==> src/rtl/rv_arb_pkg.sv <==
// Shared types and reset constants for the unified memory port arbiter.
// RV_ARB_RR_EN selects round-robin arbitration in rv_mem_arb.
package rv_arb_pkg;

  typedef enum logic {
    ARB_IDLE    = 1'b0,
    ARB_RD_WAIT = 1'b1
  } arb_state_t;

  typedef enum logic {
    OWN_CORE = 1'b0,
    OWN_EXT  = 1'b1
  } arb_owner_t;

  localparam arb_state_t STATE_RST    = ARB_IDLE;
  localparam arb_owner_t OWNER_RST    = OWN_CORE;
  localparam arb_owner_t LAST_WIN_RST = OWN_EXT;

  // Bit 0 is the core grant, bit 1 the external grant.
  function automatic logic [1:0] grantVec(input arb_owner_t winner);
    return (winner == OWN_EXT) ? 2'b10 : 2'b01;
  endfunction

endpackage

==> src/rtl/rv_mem_arb_if.sv <==
// Requester handshakes plus the memory port of the arbiter.
// The slave modport is the arbiter's view; master is the requesters/memory side.
interface rv_mem_arb_if #(
  parameter int ADDR_W = 32,
  parameter int DATA_W = 32
);

  logic              core_req;
  logic              core_we;
  logic [ADDR_W-1:0] core_addr;
  logic [DATA_W-1:0] core_wdata;
  logic              core_gnt;
  logic              core_rvalid;

  logic              ext_req;
  logic              ext_we;
  logic [ADDR_W-1:0] ext_addr;
  logic [DATA_W-1:0] ext_wdata;
  logic              ext_gnt;
  logic              ext_rvalid;

  logic [DATA_W-1:0] rdata;

  logic              mem_en;
  logic              mem_we;
  logic [ADDR_W-1:0] mem_addr;
  logic [DATA_W-1:0] mem_wdata;
  logic [DATA_W-1:0] mem_rdata;

  modport slave (
    input  core_req, core_we, core_addr, core_wdata,
    output core_gnt, core_rvalid,
    input  ext_req, ext_we, ext_addr, ext_wdata,
    output ext_gnt, ext_rvalid,
    output rdata,
    output mem_en, mem_we, mem_addr, mem_wdata,
    input  mem_rdata
  );

  modport master (
    output core_req, core_we, core_addr, core_wdata,
    input  core_gnt, core_rvalid,
    output ext_req, ext_we, ext_addr, ext_wdata,
    input  ext_gnt, ext_rvalid,
    input  rdata,
    input  mem_en, mem_we, mem_addr, mem_wdata,
    output mem_rdata
  );

endinterface

==> src/rtl/rv_arb_pick.sv <==
// Combinational winner selection; grants only in IDLE and only while enabled.
// i_extBias means "ext wins contention": wait saturation, or core won last (RV_ARB_RR_EN).
module rv_arb_pick
  import rv_arb_pkg::*;
(
  input  logic       i_enable,
  input  logic       i_coreReq,
  input  logic       i_extReq,
  input  logic       i_extBias,
  input  arb_state_t i_state,
  output logic [1:0] o_gnt,
  output arb_owner_t o_winner
);

  always_comb begin
    o_gnt    = 2'b00;
    o_winner = OWN_CORE;
    if (i_enable && (i_state == ARB_IDLE) && (i_coreReq || i_extReq)) begin
      if (i_extReq && (!i_coreReq || i_extBias)) begin
        o_winner = OWN_EXT;
      end else begin
        o_winner = OWN_CORE;
      end
      o_gnt = grantVec(o_winner);
    end
  end

endmodule

==> src/rtl/rv_mem_arb.sv <==
// Two-requester arbiter for the unified memory port of the multicycle RISC-V model.
// Define RV_ARB_RR_EN for round-robin; otherwise fixed core priority with a starvation guard.
module rv_mem_arb
  import rv_arb_pkg::*;
#(
  parameter int ADDR_W   = 32,
  parameter int DATA_W   = 32,
  parameter int MAX_WAIT = 8
) (
  input  logic            clk,
  input  logic            rst_n,
  rv_mem_arb_if.slave     bus
);

  arb_state_t r_state;
  arb_state_t w_nextState;
  arb_owner_t r_owner;
  arb_owner_t w_winner;
  logic [1:0] w_gnt;
  logic       w_extBias;
  logic       w_winWe;

  rv_arb_pick u_pick (
    .i_enable  (rst_n),
    .i_coreReq (bus.core_req),
    .i_extReq  (bus.ext_req),
    .i_extBias (w_extBias),
    .i_state   (r_state),
    .o_gnt     (w_gnt),
    .o_winner  (w_winner)
  );

  assign w_winWe = (w_winner == OWN_EXT) ? bus.ext_we : bus.core_we;

`ifdef RV_ARB_RR_EN
  arb_owner_t r_lastWin;

  always_ff @(posedge clk or negedge rst_n) begin
    if (!rst_n) begin
      r_lastWin <= LAST_WIN_RST;
    end else if (|w_gnt) begin
      r_lastWin <= w_winner;
    end
  end

  assign w_extBias = (r_lastWin == OWN_CORE);
`else
  localparam int CNT_W = $clog2(MAX_WAIT + 1);
  localparam logic [CNT_W-1:0] WAIT_SAT = CNT_W'(MAX_WAIT);

  logic [CNT_W-1:0] r_waitCnt;

  // Counts cycles the external side has been left waiting; saturation forces its grant.
  always_ff @(posedge clk or negedge rst_n) begin
    if (!rst_n) begin
      r_waitCnt <= '0;
    end else if (!bus.ext_req || w_gnt[1]) begin
      r_waitCnt <= '0;
    end else if (r_waitCnt != WAIT_SAT) begin
      r_waitCnt <= r_waitCnt + 1'b1;
    end
  end

  assign w_extBias = (r_waitCnt == WAIT_SAT);
`endif

  always_ff @(posedge clk or negedge rst_n) begin
    if (!rst_n) begin
      r_state <= STATE_RST;
      r_owner <= OWNER_RST;
    end else begin
      r_state <= w_nextState;
      if ((|w_gnt) && !w_winWe) begin
        r_owner <= w_winner;
      end
    end
  end

  always_comb begin
    w_nextState     = r_state;
    bus.core_gnt    = w_gnt[0];
    bus.ext_gnt     = w_gnt[1];
    bus.core_rvalid = 1'b0;
    bus.ext_rvalid  = 1'b0;
    bus.rdata       = '0;
    bus.mem_en      = 1'b0;
    bus.mem_we      = 1'b0;
    bus.mem_addr    = '0;
    bus.mem_wdata   = '0;
    case (r_state)
      ARB_IDLE: begin
        if (|w_gnt) begin
          bus.mem_en = 1'b1;
          bus.mem_we = w_winWe;
          if (w_winner == OWN_EXT) begin
            bus.mem_addr  = bus.ext_addr;
            bus.mem_wdata = bus.ext_wdata;
          end else begin
            bus.mem_addr  = bus.core_addr;
            bus.mem_wdata = bus.core_wdata;
          end
          if (!w_winWe) begin
            w_nextState = ARB_RD_WAIT;
          end
        end
      end
      ARB_RD_WAIT: begin
        bus.rdata       = bus.mem_rdata;
        bus.core_rvalid = (r_owner == OWN_CORE);
        bus.ext_rvalid  = (r_owner == OWN_EXT);
        w_nextState     = ARB_IDLE;
      end
      default: begin
        w_nextState = ARB_IDLE;
      end
    endcase
  end

endmodule

==> src/flat_wrapper.sv <==
// flat-port wrapper written by rule: the top's interface ports become plain ports
module rv_mem_arb_flat import rv_arb_pkg::*;
#(
  parameter int ADDR_W   = 32,
  parameter int DATA_W   = 32,
  parameter int MAX_WAIT = 8
)
  (clk, rst_n, bus_core_req, bus_core_we, bus_core_addr, bus_core_wdata, bus_core_gnt, bus_core_rvalid, bus_ext_req, bus_ext_we, bus_ext_addr, bus_ext_wdata, bus_ext_gnt, bus_ext_rvalid, bus_rdata, bus_mem_en, bus_mem_we, bus_mem_addr, bus_mem_wdata, bus_mem_rdata);
  rv_mem_arb_if #(.ADDR_W(ADDR_W), .DATA_W(DATA_W)) bus_i ();
  input  logic clk;
  input  logic rst_n;
  input wire logic [$bits(bus_i.core_req)-1:0] bus_core_req;
  input wire logic [$bits(bus_i.core_we)-1:0] bus_core_we;
  input wire logic [$bits(bus_i.core_addr)-1:0] bus_core_addr;
  input wire logic [$bits(bus_i.core_wdata)-1:0] bus_core_wdata;
  output wire logic [$bits(bus_i.core_gnt)-1:0] bus_core_gnt;
  output wire logic [$bits(bus_i.core_rvalid)-1:0] bus_core_rvalid;
  input wire logic [$bits(bus_i.ext_req)-1:0] bus_ext_req;
  input wire logic [$bits(bus_i.ext_we)-1:0] bus_ext_we;
  input wire logic [$bits(bus_i.ext_addr)-1:0] bus_ext_addr;
  input wire logic [$bits(bus_i.ext_wdata)-1:0] bus_ext_wdata;
  output wire logic [$bits(bus_i.ext_gnt)-1:0] bus_ext_gnt;
  output wire logic [$bits(bus_i.ext_rvalid)-1:0] bus_ext_rvalid;
  output wire logic [$bits(bus_i.rdata)-1:0] bus_rdata;
  output wire logic [$bits(bus_i.mem_en)-1:0] bus_mem_en;
  output wire logic [$bits(bus_i.mem_we)-1:0] bus_mem_we;
  output wire logic [$bits(bus_i.mem_addr)-1:0] bus_mem_addr;
  output wire logic [$bits(bus_i.mem_wdata)-1:0] bus_mem_wdata;
  input wire logic [$bits(bus_i.mem_rdata)-1:0] bus_mem_rdata;
  assign bus_i.core_req = bus_core_req;
  assign bus_i.core_we = bus_core_we;
  assign bus_i.core_addr = bus_core_addr;
  assign bus_i.core_wdata = bus_core_wdata;
  assign bus_core_gnt = bus_i.core_gnt;
  assign bus_core_rvalid = bus_i.core_rvalid;
  assign bus_i.ext_req = bus_ext_req;
  assign bus_i.ext_we = bus_ext_we;
  assign bus_i.ext_addr = bus_ext_addr;
  assign bus_i.ext_wdata = bus_ext_wdata;
  assign bus_ext_gnt = bus_i.ext_gnt;
  assign bus_ext_rvalid = bus_i.ext_rvalid;
  assign bus_rdata = bus_i.rdata;
  assign bus_mem_en = bus_i.mem_en;
  assign bus_mem_we = bus_i.mem_we;
  assign bus_mem_addr = bus_i.mem_addr;
  assign bus_mem_wdata = bus_i.mem_wdata;
  assign bus_i.mem_rdata = bus_mem_rdata;
  rv_mem_arb #(.ADDR_W(ADDR_W), .DATA_W(DATA_W), .MAX_WAIT(MAX_WAIT)) u_core (.clk(clk), .rst_n(rst_n), .bus(bus_i));
endmodule
==> config.mk <==
export PLATFORM = asap7
export DESIGN_NAME = rv_mem_arb_flat
export DESIGN_NICKNAME = d
export VERILOG_FILES = /design/src/rtl/rv_arb_pkg.sv /design/src/rtl/rv_mem_arb_if.sv /design/src/rtl/rv_arb_pick.sv /design/src/rtl/rv_mem_arb.sv /design/src/flat_wrapper.sv
export SDC_FILE = /design/constraint.sdc
export NUM_CORES = 1
export LEC_CHECK = 0
export ABC_AREA = 1
export BUFFER_PORTS_ARGS = -buffer_cell BUFx4_ASAP7_75t_R
export CORE_ASPECT_RATIO = 0.8
export CORE_MARGIN = 1
export CORE_UTILIZATION = 34
export CORNER = WC
export DETAILED_ROUTE_END_ITERATION = 10
export PLACE_DENSITY_LB_ADDON = 0.08
export SLEW_MARGIN = 20
export SYNTH_ARGS = -nofsm -noshare
export SYNTH_HDL_FRONTEND = slang
export SYNTH_SLANG_ARGS = --single-unit
==> constraint.sdc <==
# times in ps, capacitances in fF
create_clock -name clk -period 950 [get_ports clk]
set_input_delay 0 -clock clk [delete_from_list [all_inputs] [get_ports clk]]
set_output_delay 0 -clock clk [all_outputs]
set_load 10 [all_outputs]
After elaboration in Yosys (flattened, before gate mapping) --
Index checks and enable logic that the tools add are counted.
Cells by class: multiplexer cells 24, reduce and logical (&&, ||, !) cells 12, bitwise operators 2, eq/ne operators 2, add/subtract/negate cells 1
Operators with widths (number):
- $mux 32 | 7
- $mux 1 | 12
- $mux 4 | 2
- $add 4x1->4 const B | 1
- $eq 4x4->1 const B | 1
- $logic_and 1x1->1 | 4
- $mux 2 | 2
- $ne 4x4->1 const B | 1
- $logic_not 1->1 | 3
- $logic_or 1x1->1 | 3
- $not 1->1 | 2
- $pmux 1 s2 | 1
- $reduce_bool 2->1 | 1
- $reduce_or 2->1 | 1
Storage, ports and cells: register bits 6, output and inout port bits 102

Longest topological paths before layout --
Gate-level depths: netlist of run 1.
word-level depth 10, gate-level depth with buffers 9

By module --
Synthesis of run 1 repeated with hierarchy kept, for this count alone.
Second synthesis, totals: cells, all modules 297, area total of the unflattened synthesis 29.510 um2
By module, submodules not included:
- rv_mem_arb | cells each 287, times used 1, seq. area each 2.274 um2, area each 28.693 um2
- rv_arb_pick | cells each 10, times used 1, seq. area each 0.000 um2, area each 0.816 um2

Worst setup path after synthesis of run 1 --
OpenSTA, ideal clock, no wires.
path type register to output, start point register u_core.r_state, end point output bus_mem_addr[22], arrival 390.9 ps, required time 950.0 ps, buffers on the path 3, setup slack 559.1 ps, cell stages (with the launch flop) 9, cell sequence DFFASRHQNx1 BUFx6f OA21x2 AND2x4 NAND2x2 INVx2 BUFx6f BUFx4f AO22x2
Between the ends: longest elaborated chain between the ends 7
Ends and longest elaborated chain:
- start: declaration | line rv_mem_arb.sv:15 | arb_state_t r_state;
- start signal: assignment | line rv_mem_arb.sv:72 | r_state <= w_nextState;
- $not 1->1 | line rv_arb_pick.sv:18 | if (i_enable && (i_state == ARB_IDLE) && (i_coreReq || i_extReq)) begin
- $logic_and 1x1->1 (2 in a row) | line rv_arb_pick.sv:18
- $mux 2 | line rv_arb_pick.sv:18
- via bus_core_gnt | line flat_wrapper.sv:16 | output wire logic [$bits(bus_i.core_gnt)-1:0] bus_core_gnt;
- $reduce_or 2->1 | line rv_mem_arb.sv:92 | if (|w_gnt) begin
- $mux 32 | line rv_mem_arb.sv:92
- $mux 32 | line rv_mem_arb.sv:90 | case (r_state)
- end: declaration | line flat_wrapper.sv:27 | output wire logic [$bits(bus_i.mem_addr)-1:0] bus_mem_addr;
The timed path passes the listed nets, and every way through them passes these cells.

Final worst setup path of run 1 --
start point register u_core.r_state, end point output bus_mem_addr[0]
Between the ends: longest elaborated chain between the ends 7
Ends and longest elaborated chain (line):
- $not 1->1 | rv_arb_pick.sv:18
- $logic_and 1x1->1 (2 in a row) | rv_arb_pick.sv:18
- $mux 1 / $mux 2 (equally long branches) | rv_arb_pick.sv:18
- $mux 32 / $reduce_or 2->1 (equally long branches) | rv_mem_arb.sv:95, rv_mem_arb.sv:92
- $mux 32 | rv_mem_arb.sv:92
- $mux 32 (*) | rv_mem_arb.sv:90
Every way passes the cells marked *; elsewhere a longest branch is shown, timed or not.

==> flow_summary_export.csv, run 1 <==
group,metric,value,unit
pwr,leak_pwr,820,nW
layout,design.final.nets,624,
setup_path,worst_setup_path_startpoint,"u_core.r_state",
synthesis,ys_types,23,
route,detail_route.drc_violations,0,
setup_path,setup.worst_path.end,"bus_mem_addr[0]",
layout,area_growth,131,%
global_routing,grt.busiest_layer,"M3",
timing,setup_viol,0,
setup_path,worstPathCellList,"OA21x2 -> AND2x4 -> NAND2x2 -> INVx2 -> BUFx2 -> AO22x2 -> BUFx4",
layout,num_antenna_cells,0,
synthesis,synth_area,21.1,um2
route,wl,1160,um
layout,drive_above_1_share,0.739,
die,chipHeight,9.05,um
timing,max_slew_margin,0.327,
route,routed-wl-m3,458,um
cts,cts_sinks,6,
synthesis,synth.avg_cell_area,0.111,um2
synthesis,post_synth_main_area_contributors,"AO22x2_ASAP7_75t_R (34%), NOR2x1_ASAP7_75t_R (15%), DFFASRHQNx1_ASAP7_75t_R (11%)",
global_routing,gr-usage-m3,0.249,
global_routing,number_of_global_route_vias_before_repair,3108,
setup_path,crit_type,"reg2out",
global_routing,groute.usage.overall,0.138,
synthesis,synth_largest_area_cell,"AO22x2_ASAP7_75t_R",
setup_path,timing.rr.start,"u_core.r_state",
cts,clk_latency,53,ps
cts,postCtsHoldBufs,5,
route,routed_via_density,6.08,
timing,hold_viol,0,
route,wl_m4,226,um
setup_path,crit_path_start_kind,"flop",
die,die_width,10.8,um
job,max_cap_violations,0,
cts,htree_levels,1,
route,drt_first_iter_violations,46,
timing,period_minus_slack,617,ps
route,final_antenna_net_count,0,
die,rows,25,
setup_path,buf_inv_on_cp,3,
placement,io_buffer_count,267,
setup_path,critical_path_peak_fanout,40,
pwr,ir_worst_vdd,0.405,mV
die,io_pins,268,
route,vias,3076,
timing,timing_worst_slew_pin_value,215,ps
cts,numCtsBuffers,3,
global_routing,grt_m4_usage,0.118,
setup_path,timing.critical_path.slowest_cell_delay,141,ps
timing,fmaxAchievable,1620,MHz
placement,hpwl,1050,um
setup_path,worst-r2r-cell-count,6,
synthesis,yosys_warnings,1,
cts,cts_tree,"done",
setup_path,setup.worst_path.end_class,"primary output",
global_routing,grt_first_pass_wirelength,1620,um
die,floorplan.initialDensity,0.358,
synthesis,synth.yosys.seq_area_share,0.108,
cts,postCtsResizedCells,0,
cts,cts.clk_slew.worst_paths,21,ps
route,routed_wire_length_per_instance,2.28,um
route,drt_pass1_iterations,4,
setup_path,worst_r2r_endpoint,"u_core.r_owner",
setup_path,timing.reg2reg.setup_slack,579,ps
die,die_area,97.9,um2
synthesis,netlist_instances,191,
cts,cts-root-buf,"BUFx2_ASAP7_75t_R",
cts,cts_setup_buffers,0,
run_status,status,"completed",
global_routing,grt_overflow,0,
setup_path,critical_path_cell_count,7,
pwr,cellPowerDensity,1450,nW/um2
setup_path,worst_ep_arrival_time,617,ps
timing,final_min_period_over_clock_period,0.649,
timing,rsz0062_at_grt,"false",
die,core_area,59.0,um2
min_path,hold_class,"in2reg",
layout,utilization,0.826,
min_path,worst_hold_startpoint,"bus_ext_we",
cts,cts.path.max_buffers,2,
synthesis,synth_seq_cells,6,
timing,fin_worst_skew,3.61,ps
placement,gpl.final_weighted_congestion,0.617,
timing,final.setup.tns,0,ps
global_routing,grt_use_m2,0.210,
route,drt-m2-wl,277,um
setup_path,required,950,ps
setup_path,kind_of_cell_adding_the_most_delay_to_the_critical_path,"buffers and inverters",
timing,maxSlewViolCount,0,
global_routing,pin_count_of_the_biggest_net_entering_global_routing,41,
setup_path,slowest_stage,"DFFASRHQNx1_ASAP7_75t_R",
synthesis,netlist.area_leader.share,0.338,
## worst min-delay path, cell delays in order
cell	delay [ps]
BUFx4_ASAP7_75t_R	27
INVx1_ASAP7_75t_R	12
NAND3x1_ASAP7_75t_R	31
OAI21x1_ASAP7_75t_R	17
## cell type report
class / count / area, um2
Clock buffer: 3 / 0.219
Fill cell: 301 / 10.3
Inverter: 42 / 1.87
Multi-Input combinational cell: 124 / 14.8
Sequential cell: 6 / 2.27
Tap cell: 50 / 1.46
Tie cell: 6 / 0.262
Timing Repair Buffer: 275 / 27.8
## flip-flops by register name, indices dropped and copies added (netlist names)
name and count:
u_core.r_state 1, u_core.r_waitCnt 4, u_core.r_owner 1
## layer usage
layer,share of wire,vias to the layer above
M3,0.40,340
M2,0.24,1372
M4,0.20,184
M6,0,0
M7,0,-
M1,-,1176
M5,0.17,4
## cell usage in the layout (no fill, tap or decap), types with 3 or more instances in the layout
cell                     instances
AND3x1_ASAP7_75t_R               5
TIEHIx1_ASAP7_75t_R              6
BUFx2_ASAP7_75t_R               11
DFFASRHQNx1_ASAP7_75t_R          6
NOR2x1_ASAP7_75t_R              36
AO22x2_ASAP7_75t_R              49
OAI21x1_ASAP7_75t_R              3
NAND2x1_ASAP7_75t_R              5
AO22x1_ASAP7_75t_R              15
INVx1_ASAP7_75t_R               40
BUFx4_ASAP7_75t_R              267
## cell families (layout without fill, tap and decap cells)
| group | count (synthesis) | after routing | synth area share |
|---|---|---|---|
| AO/OA/AOI/OAI | 70 | 70 | 0.463 |
| buffers and inverters | 60 | 320 | 0.188 |
| AND/OR/NAND/NOR | 53 | 53 | 0.231 |
| flip-flops | 6 | 6 | 0.108 |
| other | 1 | 6 | 0.00207 |
| XOR/XNOR | 1 | 1 | 0.00759 |
## worst min-delay path by stage
stage	to	slack [ps]	depth (start not counted)
2_1_floorplan	u_core.r_owner	-28	0
3_3_place_gp	u_core.r_state	4	1
3_5_place_dp	u_core.r_owner	5	1
4_1_cts	u_core.r_owner	12	4
5_1_grt	u_core.r_owner	14	4
6_report	u_core.r_owner	13	4
## report_power, final
part           total (mW)  switching (mW)  internal [mW]
Clock             0.00462         0.00212        0.00249
Combinational      0.0609          0.0333         0.0269
Sequential        0.00521        0.000694        0.00450
## synthesized netlist by cell type (all sizes together)
cell / count
AND2: 3
AND3: 5
AO22: 64
AOI21: 2
BUF: 18
DFFASRHQN: 6
INV: 42
NAND2: 7
NAND3: 1
NOR2: 36
OA21: 1
OAI21: 3
OR2: 1
TIEHI: 1
XOR2: 1
## metrics by stage
stage               std cells  hold WS [ps]  setup slack [ps]  instance area [um2]  total power [mW]
detailed placement        498          4.64               398                 48.2            0.0660
global placement          498          4.40               407                 48.2            0.0656
finish                    506          12.6               333                 48.8            0.0707
CTS                       506          12.1               337                 48.8            0.0708
global route              506          14.2               313                 48.8            0.0724
floorplan                 196         -28.2               559                 21.4            0.0407
(Power assumes the default switching activity.)
==> run 2, diff against run 1 <==
CORE_UTILIZATION = 31   (was 34)
clock period = 640 ps   (was 950 ps; I/O delays follow)
==> flow_summary_export.csv, run 2 (synthesis results as in run 1) <==
group,metric,value,unit
setup_path,required,640,ps
route,drt_pass1_iterations,4,
pwr,p_sw,0.0534,mW
cts,cts.path.max_buffers,2,
timing,final_min_period_over_clock_period,0.839,
timing,hold_viol,0,
timing,final.setup.tns,0,ps
timing,rsz0062_at_grt,"false",
layout,design.final.nets,624,
global_routing,pin_count_of_the_biggest_net_entering_global_routing,49,
route,final_antenna_net_count,0,
layout,fillers,355,
timing,fmaxAchievable,1860,MHz
timing,final.setup.worst_slack,103,ps
layout,drive_above_1_share,0.739,
setup_path,setup.worst_path.end_class,"primary output",
pwr,p_comb_frac,0.864,
pwr,clockPowerShare,0.065,
min_path,hold_class,"in2reg",
run_status,status,"completed",
global_routing,grt_first_pass_wirelength,1650,um
layout,mostFrequentLayoutCell,"BUFx4_ASAP7_75t_R",
route,drt_first_iter_violations,98,
pwr,leak_pwr,825,nW
timing,max_slew_margin,0.412,
timing,maxSlewViolCount,0,
cts,cts_sinks,6,
setup_path,critical_path_peak_fanout,47,
route,wl,1160,um
layout,regMostFlops,"u_core.r_waitCnt",
pwr,power.share.sequential,0.071,
layout,final_cell_mix,"BUFx4_ASAP7_75t_R (267), AO22x2_ASAP7_75t_R (49), INVx1_ASAP7_75t_R (40)",
cts,clk_latency,53,ps
timing,period_minus_slack,537,ps
timing,fin_worst_skew,2.29,ps
pwr,cellPowerDensity,2130,nW/um2
die,floorplan.initialDensity,0.316,
cts,cts_tree,"done",
die,core_area,66.9,um2
die,chipHeight,9.39,um
layout,num_antenna_cells,0,
placement,hpwl,1050,um
cts,htree_levels,1,
placement,gpl.final_weighted_congestion,0.623,
pwr,sw_frac_of_total,0.511,
job,max_cap_violations,0,
cts,postCtsResizedCells,0,
setup_path,crit_type,"reg2out",
cts,cts-root-buf,"BUFx2_ASAP7_75t_R",
placement,pre_cts_slack,167,ps
route,vias,3156,
placement,io_buffer_count,267,
layout,area_growth,132,%
timing,setup_viol,0,
die,die_width,11.2,um
die,io_pins,268,
cts,numCtsBuffers,3,
global_routing,number_of_global_route_vias_before_repair,2988,
cts,cts.clk_slew.worst_paths,19,ps
global_routing,grt_overflow,0,
die,rows,27,
pwr,internal_power,0.0503,mW
global_routing,groute.usage.overall,0.127,
route,routed_via_density,6.19,
pwr,ir_worst_vdd,0.544,mV
setup_path,worst_ep_arrival_time,537,ps
route,detail_route.drc_violations,0,
layout,largest_register_ff_count,4,
timing,timing_worst_slew_pin_value,188,ps
die,die_area,105,um2
route,routed_wire_length_per_instance,2.28,um
layout,top_registers,"u_core.r_waitCnt x4, u_core.r_owner x1, u_core.r_state x1",
setup_path,crit_path_start_kind,"flop",
-- run 2: changes by cell type in the layout (fill, tap and decap cells not counted) --
cell	previous run	this run
BUFx2_ASAP7_75t_R	11	8
BUFx3_ASAP7_75t_R	0	2
BUFx6f_ASAP7_75t_R	0	1
-- run 2: what timing repair did --
item,in CTS,in global routing
setup buffers,0,0
hold buffers,5,0
endpoints found under the hold margin,8,0
-- run 2: stage by stage --
| step | util | power [mW] | hold slack [ps] | instances | cell area [um2] |
|---|---|---|---|---|---|
| global placement | 0.723 | 0.0972 | 4.32 | 502 | 48.4 |
| CTS | 0.732 | 0.105 | 9.28 | 510 | 49.0 |
| detailed placement | 0.723 | 0.0975 | 4.75 | 502 | 48.4 |
| finish | 0.732 | 0.104 | 9.99 | 510 | 49.0 |
| floorplan | - | 0.0603 | -28.2 | 196 | 21.4 |
| global route | 0.732 | 0.107 | 13.0 | 510 | 49.0 |
-- run 2: area by class of cell --
type / instances / area, um2 / area share
well taps: 54 / 1.57 / 0.0322
repair buffers: 275 / 27.9 / 0.570
flip-flops and latches: 6 / 2.27 / 0.0464
tie cells: 6 / 0.262 / 0.00536
clock buffers: 3 / 0.219 / 0.00447
inverters: 42 / 1.87 / 0.0381
multi-input cells: 124 / 14.8 / 0.303
-- run 2: final timing paths --
path / from / to / slack [ps] / cells after the start
min reg2reg: u_core.r_owner / u_core.r_owner / 90 / 1
min: bus_ext_we / u_core.r_owner / 10 / 4
min in group asynchronous: rst_n / u_core.r_owner / 22 / 4
max reg2reg: u_core.r_waitCnt[2] / u_core.r_waitCnt[2] / 285 / 7
max in group asynchronous: rst_n / u_core.r_waitCnt[2] / 601 / 4
max: u_core.r_waitCnt[2] / bus_mem_addr[14] / 103 / 8
-- run 2: metal layers --
layer / vias to the layer above / GRT usage / wire length, um
M7: - / 0 / 0
M6: 0 / 0 / 0
M5: 0 / 0.0832 / 153
M4: 168 / 0.0925 / 221
M3: 356 / 0.213 / 438
M2: 1456 / 0.244 / 347
M1: 1176 / - / -
-- run 2: power by group through the flow --
stage,registers (mW),clock network (mW),logic (mW)
after floorplan,0.00744,0,0.0529
after detailed placement,0.00751,0,0.0900
after global routing,0.00745,0.00726,0.0925
after global placement,0.00750,0,0.0897
after CTS,0.00739,0.00691,0.0905
final,0.00739,0.00680,0.0903
-- run 2: critical path: stages, from the launching register on --
cell                     delay [ps]
DFFASRHQNx1_ASAP7_75t_R         115
NAND2x1_ASAP7_75t_R              37
OAI21x1_ASAP7_75t_R              20
NAND2x1_ASAP7_75t_R              33
NAND2x2_ASAP7_75t_R              18
INVx2_ASAP7_75t_R                43
BUFx3_ASAP7_75t_R                96
AO22x2_ASAP7_75t_R               58
BUFx4_ASAP7_75t_R                52
==> run 3, diff against run 2 <==
CORE_UTILIZATION = 28   (was 31)
clock period = 461 ps   (was 640 ps; I/O delays follow)
==> flow_summary_export.csv, run 3 (synthesis results as in run 1) <==
group,metric,value,unit
global_routing,grt_overflow,0,
setup_path,worstPathCellList,"INVx1 -> NOR2x1 -> NAND2x1 -> AOI21x1 -> NAND2x2 -> INVx2 -> BUFx16f -> AO22x1 -> BUFx4",
cts,htree_levels,1,
route,drt_pass1_iterations,4,
timing,max_slew_margin,0.400,
layout,regMostFlops,"u_core.r_waitCnt",
die,die_area,114,um2
route,wl,1140,um
pwr,leak_pwr,856,nW
die,chipHeight,9.77,um
global_routing,grt_first_pass_wirelength,1670,um
setup_path,worst_r2r_endpoint,"u_core.r_waitCnt[0]",
placement,gpl.final_weighted_congestion,0.615,
cts,cts.clk_slew.worst_paths,18,ps
cts,numCtsBuffers,3,
global_routing,groute.usage.overall,0.116,
timing,timing_worst_slew_pin_value,192,ps
timing,period_minus_slack,453,ps
setup_path,buf_inv_on_cp,4,
route,vias,3111,
setup_path,kind_of_cell_adding_the_most_delay_to_the_critical_path,"buffers and inverters",
timing,fmaxAchievable,2210,MHz
timing,setup_viol,0,
route,drt-m2-wl,324,um
setup_path,timing.rr.start,"u_core.r_waitCnt[2]",
setup_path,critical_path_peak_fanout,65,
setup_path,crit_path_start_kind,"flop",
setup_path,timing.reg2reg.setup_slack,123,ps
global_routing,pin_count_of_the_biggest_net_entering_global_routing,66,
global_routing,grt_use_m2,0.210,
layout,mostFrequentLayoutCell,"BUFx4_ASAP7_75t_R",
layout,area_growth,136,%
route,wl_m4,208,um
setup_path,setup.worst_path.end_class,"primary output",
global_routing,number_of_global_route_vias_before_repair,2939,
layout,postLayoutCellArea,50.0,um2
cts,cts-root-buf,"BUFx2_ASAP7_75t_R",
layout,utilization,0.684,
setup_path,worst-r2r-cell-count,7,
die,rows,28,
die,die_width,11.7,um
route,routed-wl-m3,431,um
timing,fin_worst_skew,2.57,ps
cts,cts.path.max_buffers,2,
job,max_cap_violations,0,
layout,largest_register_ff_count,4,
layout,top_registers,"u_core.r_waitCnt x4, u_core.r_owner x1, u_core.r_state x1",
global_routing,grt_m4_usage,0.0841,
cts,cts_tree,"done",
die,core_area,73.1,um2
run_status,status,"completed",
layout,fillers,408,
setup_path,required,461,ps
placement,post_dp_cell_area,48.7,um2
pwr,cellPowerDensity,2920,nW/um2
placement,hpwl,1010,um
setup_path,slowest_stage,"DFFASRHQNx1_ASAP7_75t_R",
setup_path,worst_ep_arrival_time,453,ps
pwr,ir_worst_vdd,1.03,mV
setup_path,crit_type,"reg2out",
layout,drive_above_1_share,0.743,
route,detail_route.drc_violations,0,
cts,clk_latency,51,ps
global_routing,grt.busiest_layer,"M2",
min_path,hold_class,"in2async",
timing,hold_viol,0,
route,routed_via_density,6.03,
global_routing,gr-usage-m3,0.191,
die,io_pins,268,
die,floorplan.initialDensity,0.289,
setup_path,timing.critical_path.slowest_cell_delay,102,ps
layout,design.final.nets,628,
timing,maxSlewViolCount,0,
timing,final_min_period_over_clock_period,0.982,
route,routed_wire_length_per_instance,2.20,um
layout,num_antenna_cells,0,
placement,io_buffer_count,267,
route,drt_first_iter_violations,58,
layout,final_cell_mix,"BUFx4_ASAP7_75t_R (263), AO22x2_ASAP7_75t_R (49), INVx1_ASAP7_75t_R (39)",
cts,cts_sinks,6,
route,final_antenna_net_count,0,
## run 3: worst max-delay path by stage
stage                        startpoint                end  slack [ps]  depth (start not counted)
floorplan                u_core.r_state   bus_mem_addr[22]          70                          8
global placement    u_core.r_waitCnt[2]  bus_mem_wdata[13]          35                          9
detailed placement  u_core.r_waitCnt[2]  bus_mem_wdata[13]          34                          9
CTS                 u_core.r_waitCnt[2]  bus_mem_wdata[13]         0.4                          9
global route        u_core.r_waitCnt[2]   bus_mem_wdata[0]          -7                          9
finish              u_core.r_waitCnt[2]   bus_mem_wdata[6]           8                          9
## run 3: metrics by stage
stage / power [mW] / hold WS [ps] / cells / setup slack (ps) / setup TNS (ps)
after floorplan: 0.0836 / -28.2 / 196 / 70.1 / 0
after global placement: 0.135 / 4.07 / 505 / 34.9 / 0
after detailed placement: 0.135 / 4.26 / 505 / 33.6 / 0
after CTS: 0.145 / 0.724 / 514 / 0.412 / 0
final: 0.146 / 0.286 / 516 / 8.21 / 0
after global routing: 0.150 / 0.238 / 516 / -7.04 / -227
## run 3: area by class of cell
class                           count  area, um2  share of cell area
Tie cell                            6      0.262             0.00525
Clock buffer                        3      0.219             0.00438
Inverter                           42       1.90              0.0379
Tap cell                           56       1.63              0.0327
Timing Repair Buffer              279       28.8               0.577
Multi-Input combinational cell    124       14.8               0.297
Sequential cell                     6       2.27              0.0455
## run 3: layer usage
layer | vias up | part of all wire
M1 | 1184 | -
M4 | 173 | 0.18
M5 | 6 | 0.15
M7 | - | 0
M6 | 4 | 0
M2 | 1411 | 0.28
M3 | 333 | 0.38
## run 3: repair_timing
item                       CTS  global route
hold endpoints to repair     8             0
setup buffers                2             2
resized for setup            3             9
hold buffers                 4             0
setup endpoints to repair   64            64
pin swaps                    0             1
## run 3: power breakdown
| part | internal (mW) | switching, mW |
|---|---|---|
| clock network | 0.00511 | 0.00376 |
| logic | 0.0569 | 0.0690 |
| registers | 0.00929 | 0.000915 |
| total | 0.0713 | 0.0737 |
## run 3: tightest hold or removal path, stage by stage
cell,delay [ps]
BUFx2_ASAP7_75t_R,19
BUFx4_ASAP7_75t_R,32
BUFx2_ASAP7_75t_R,37
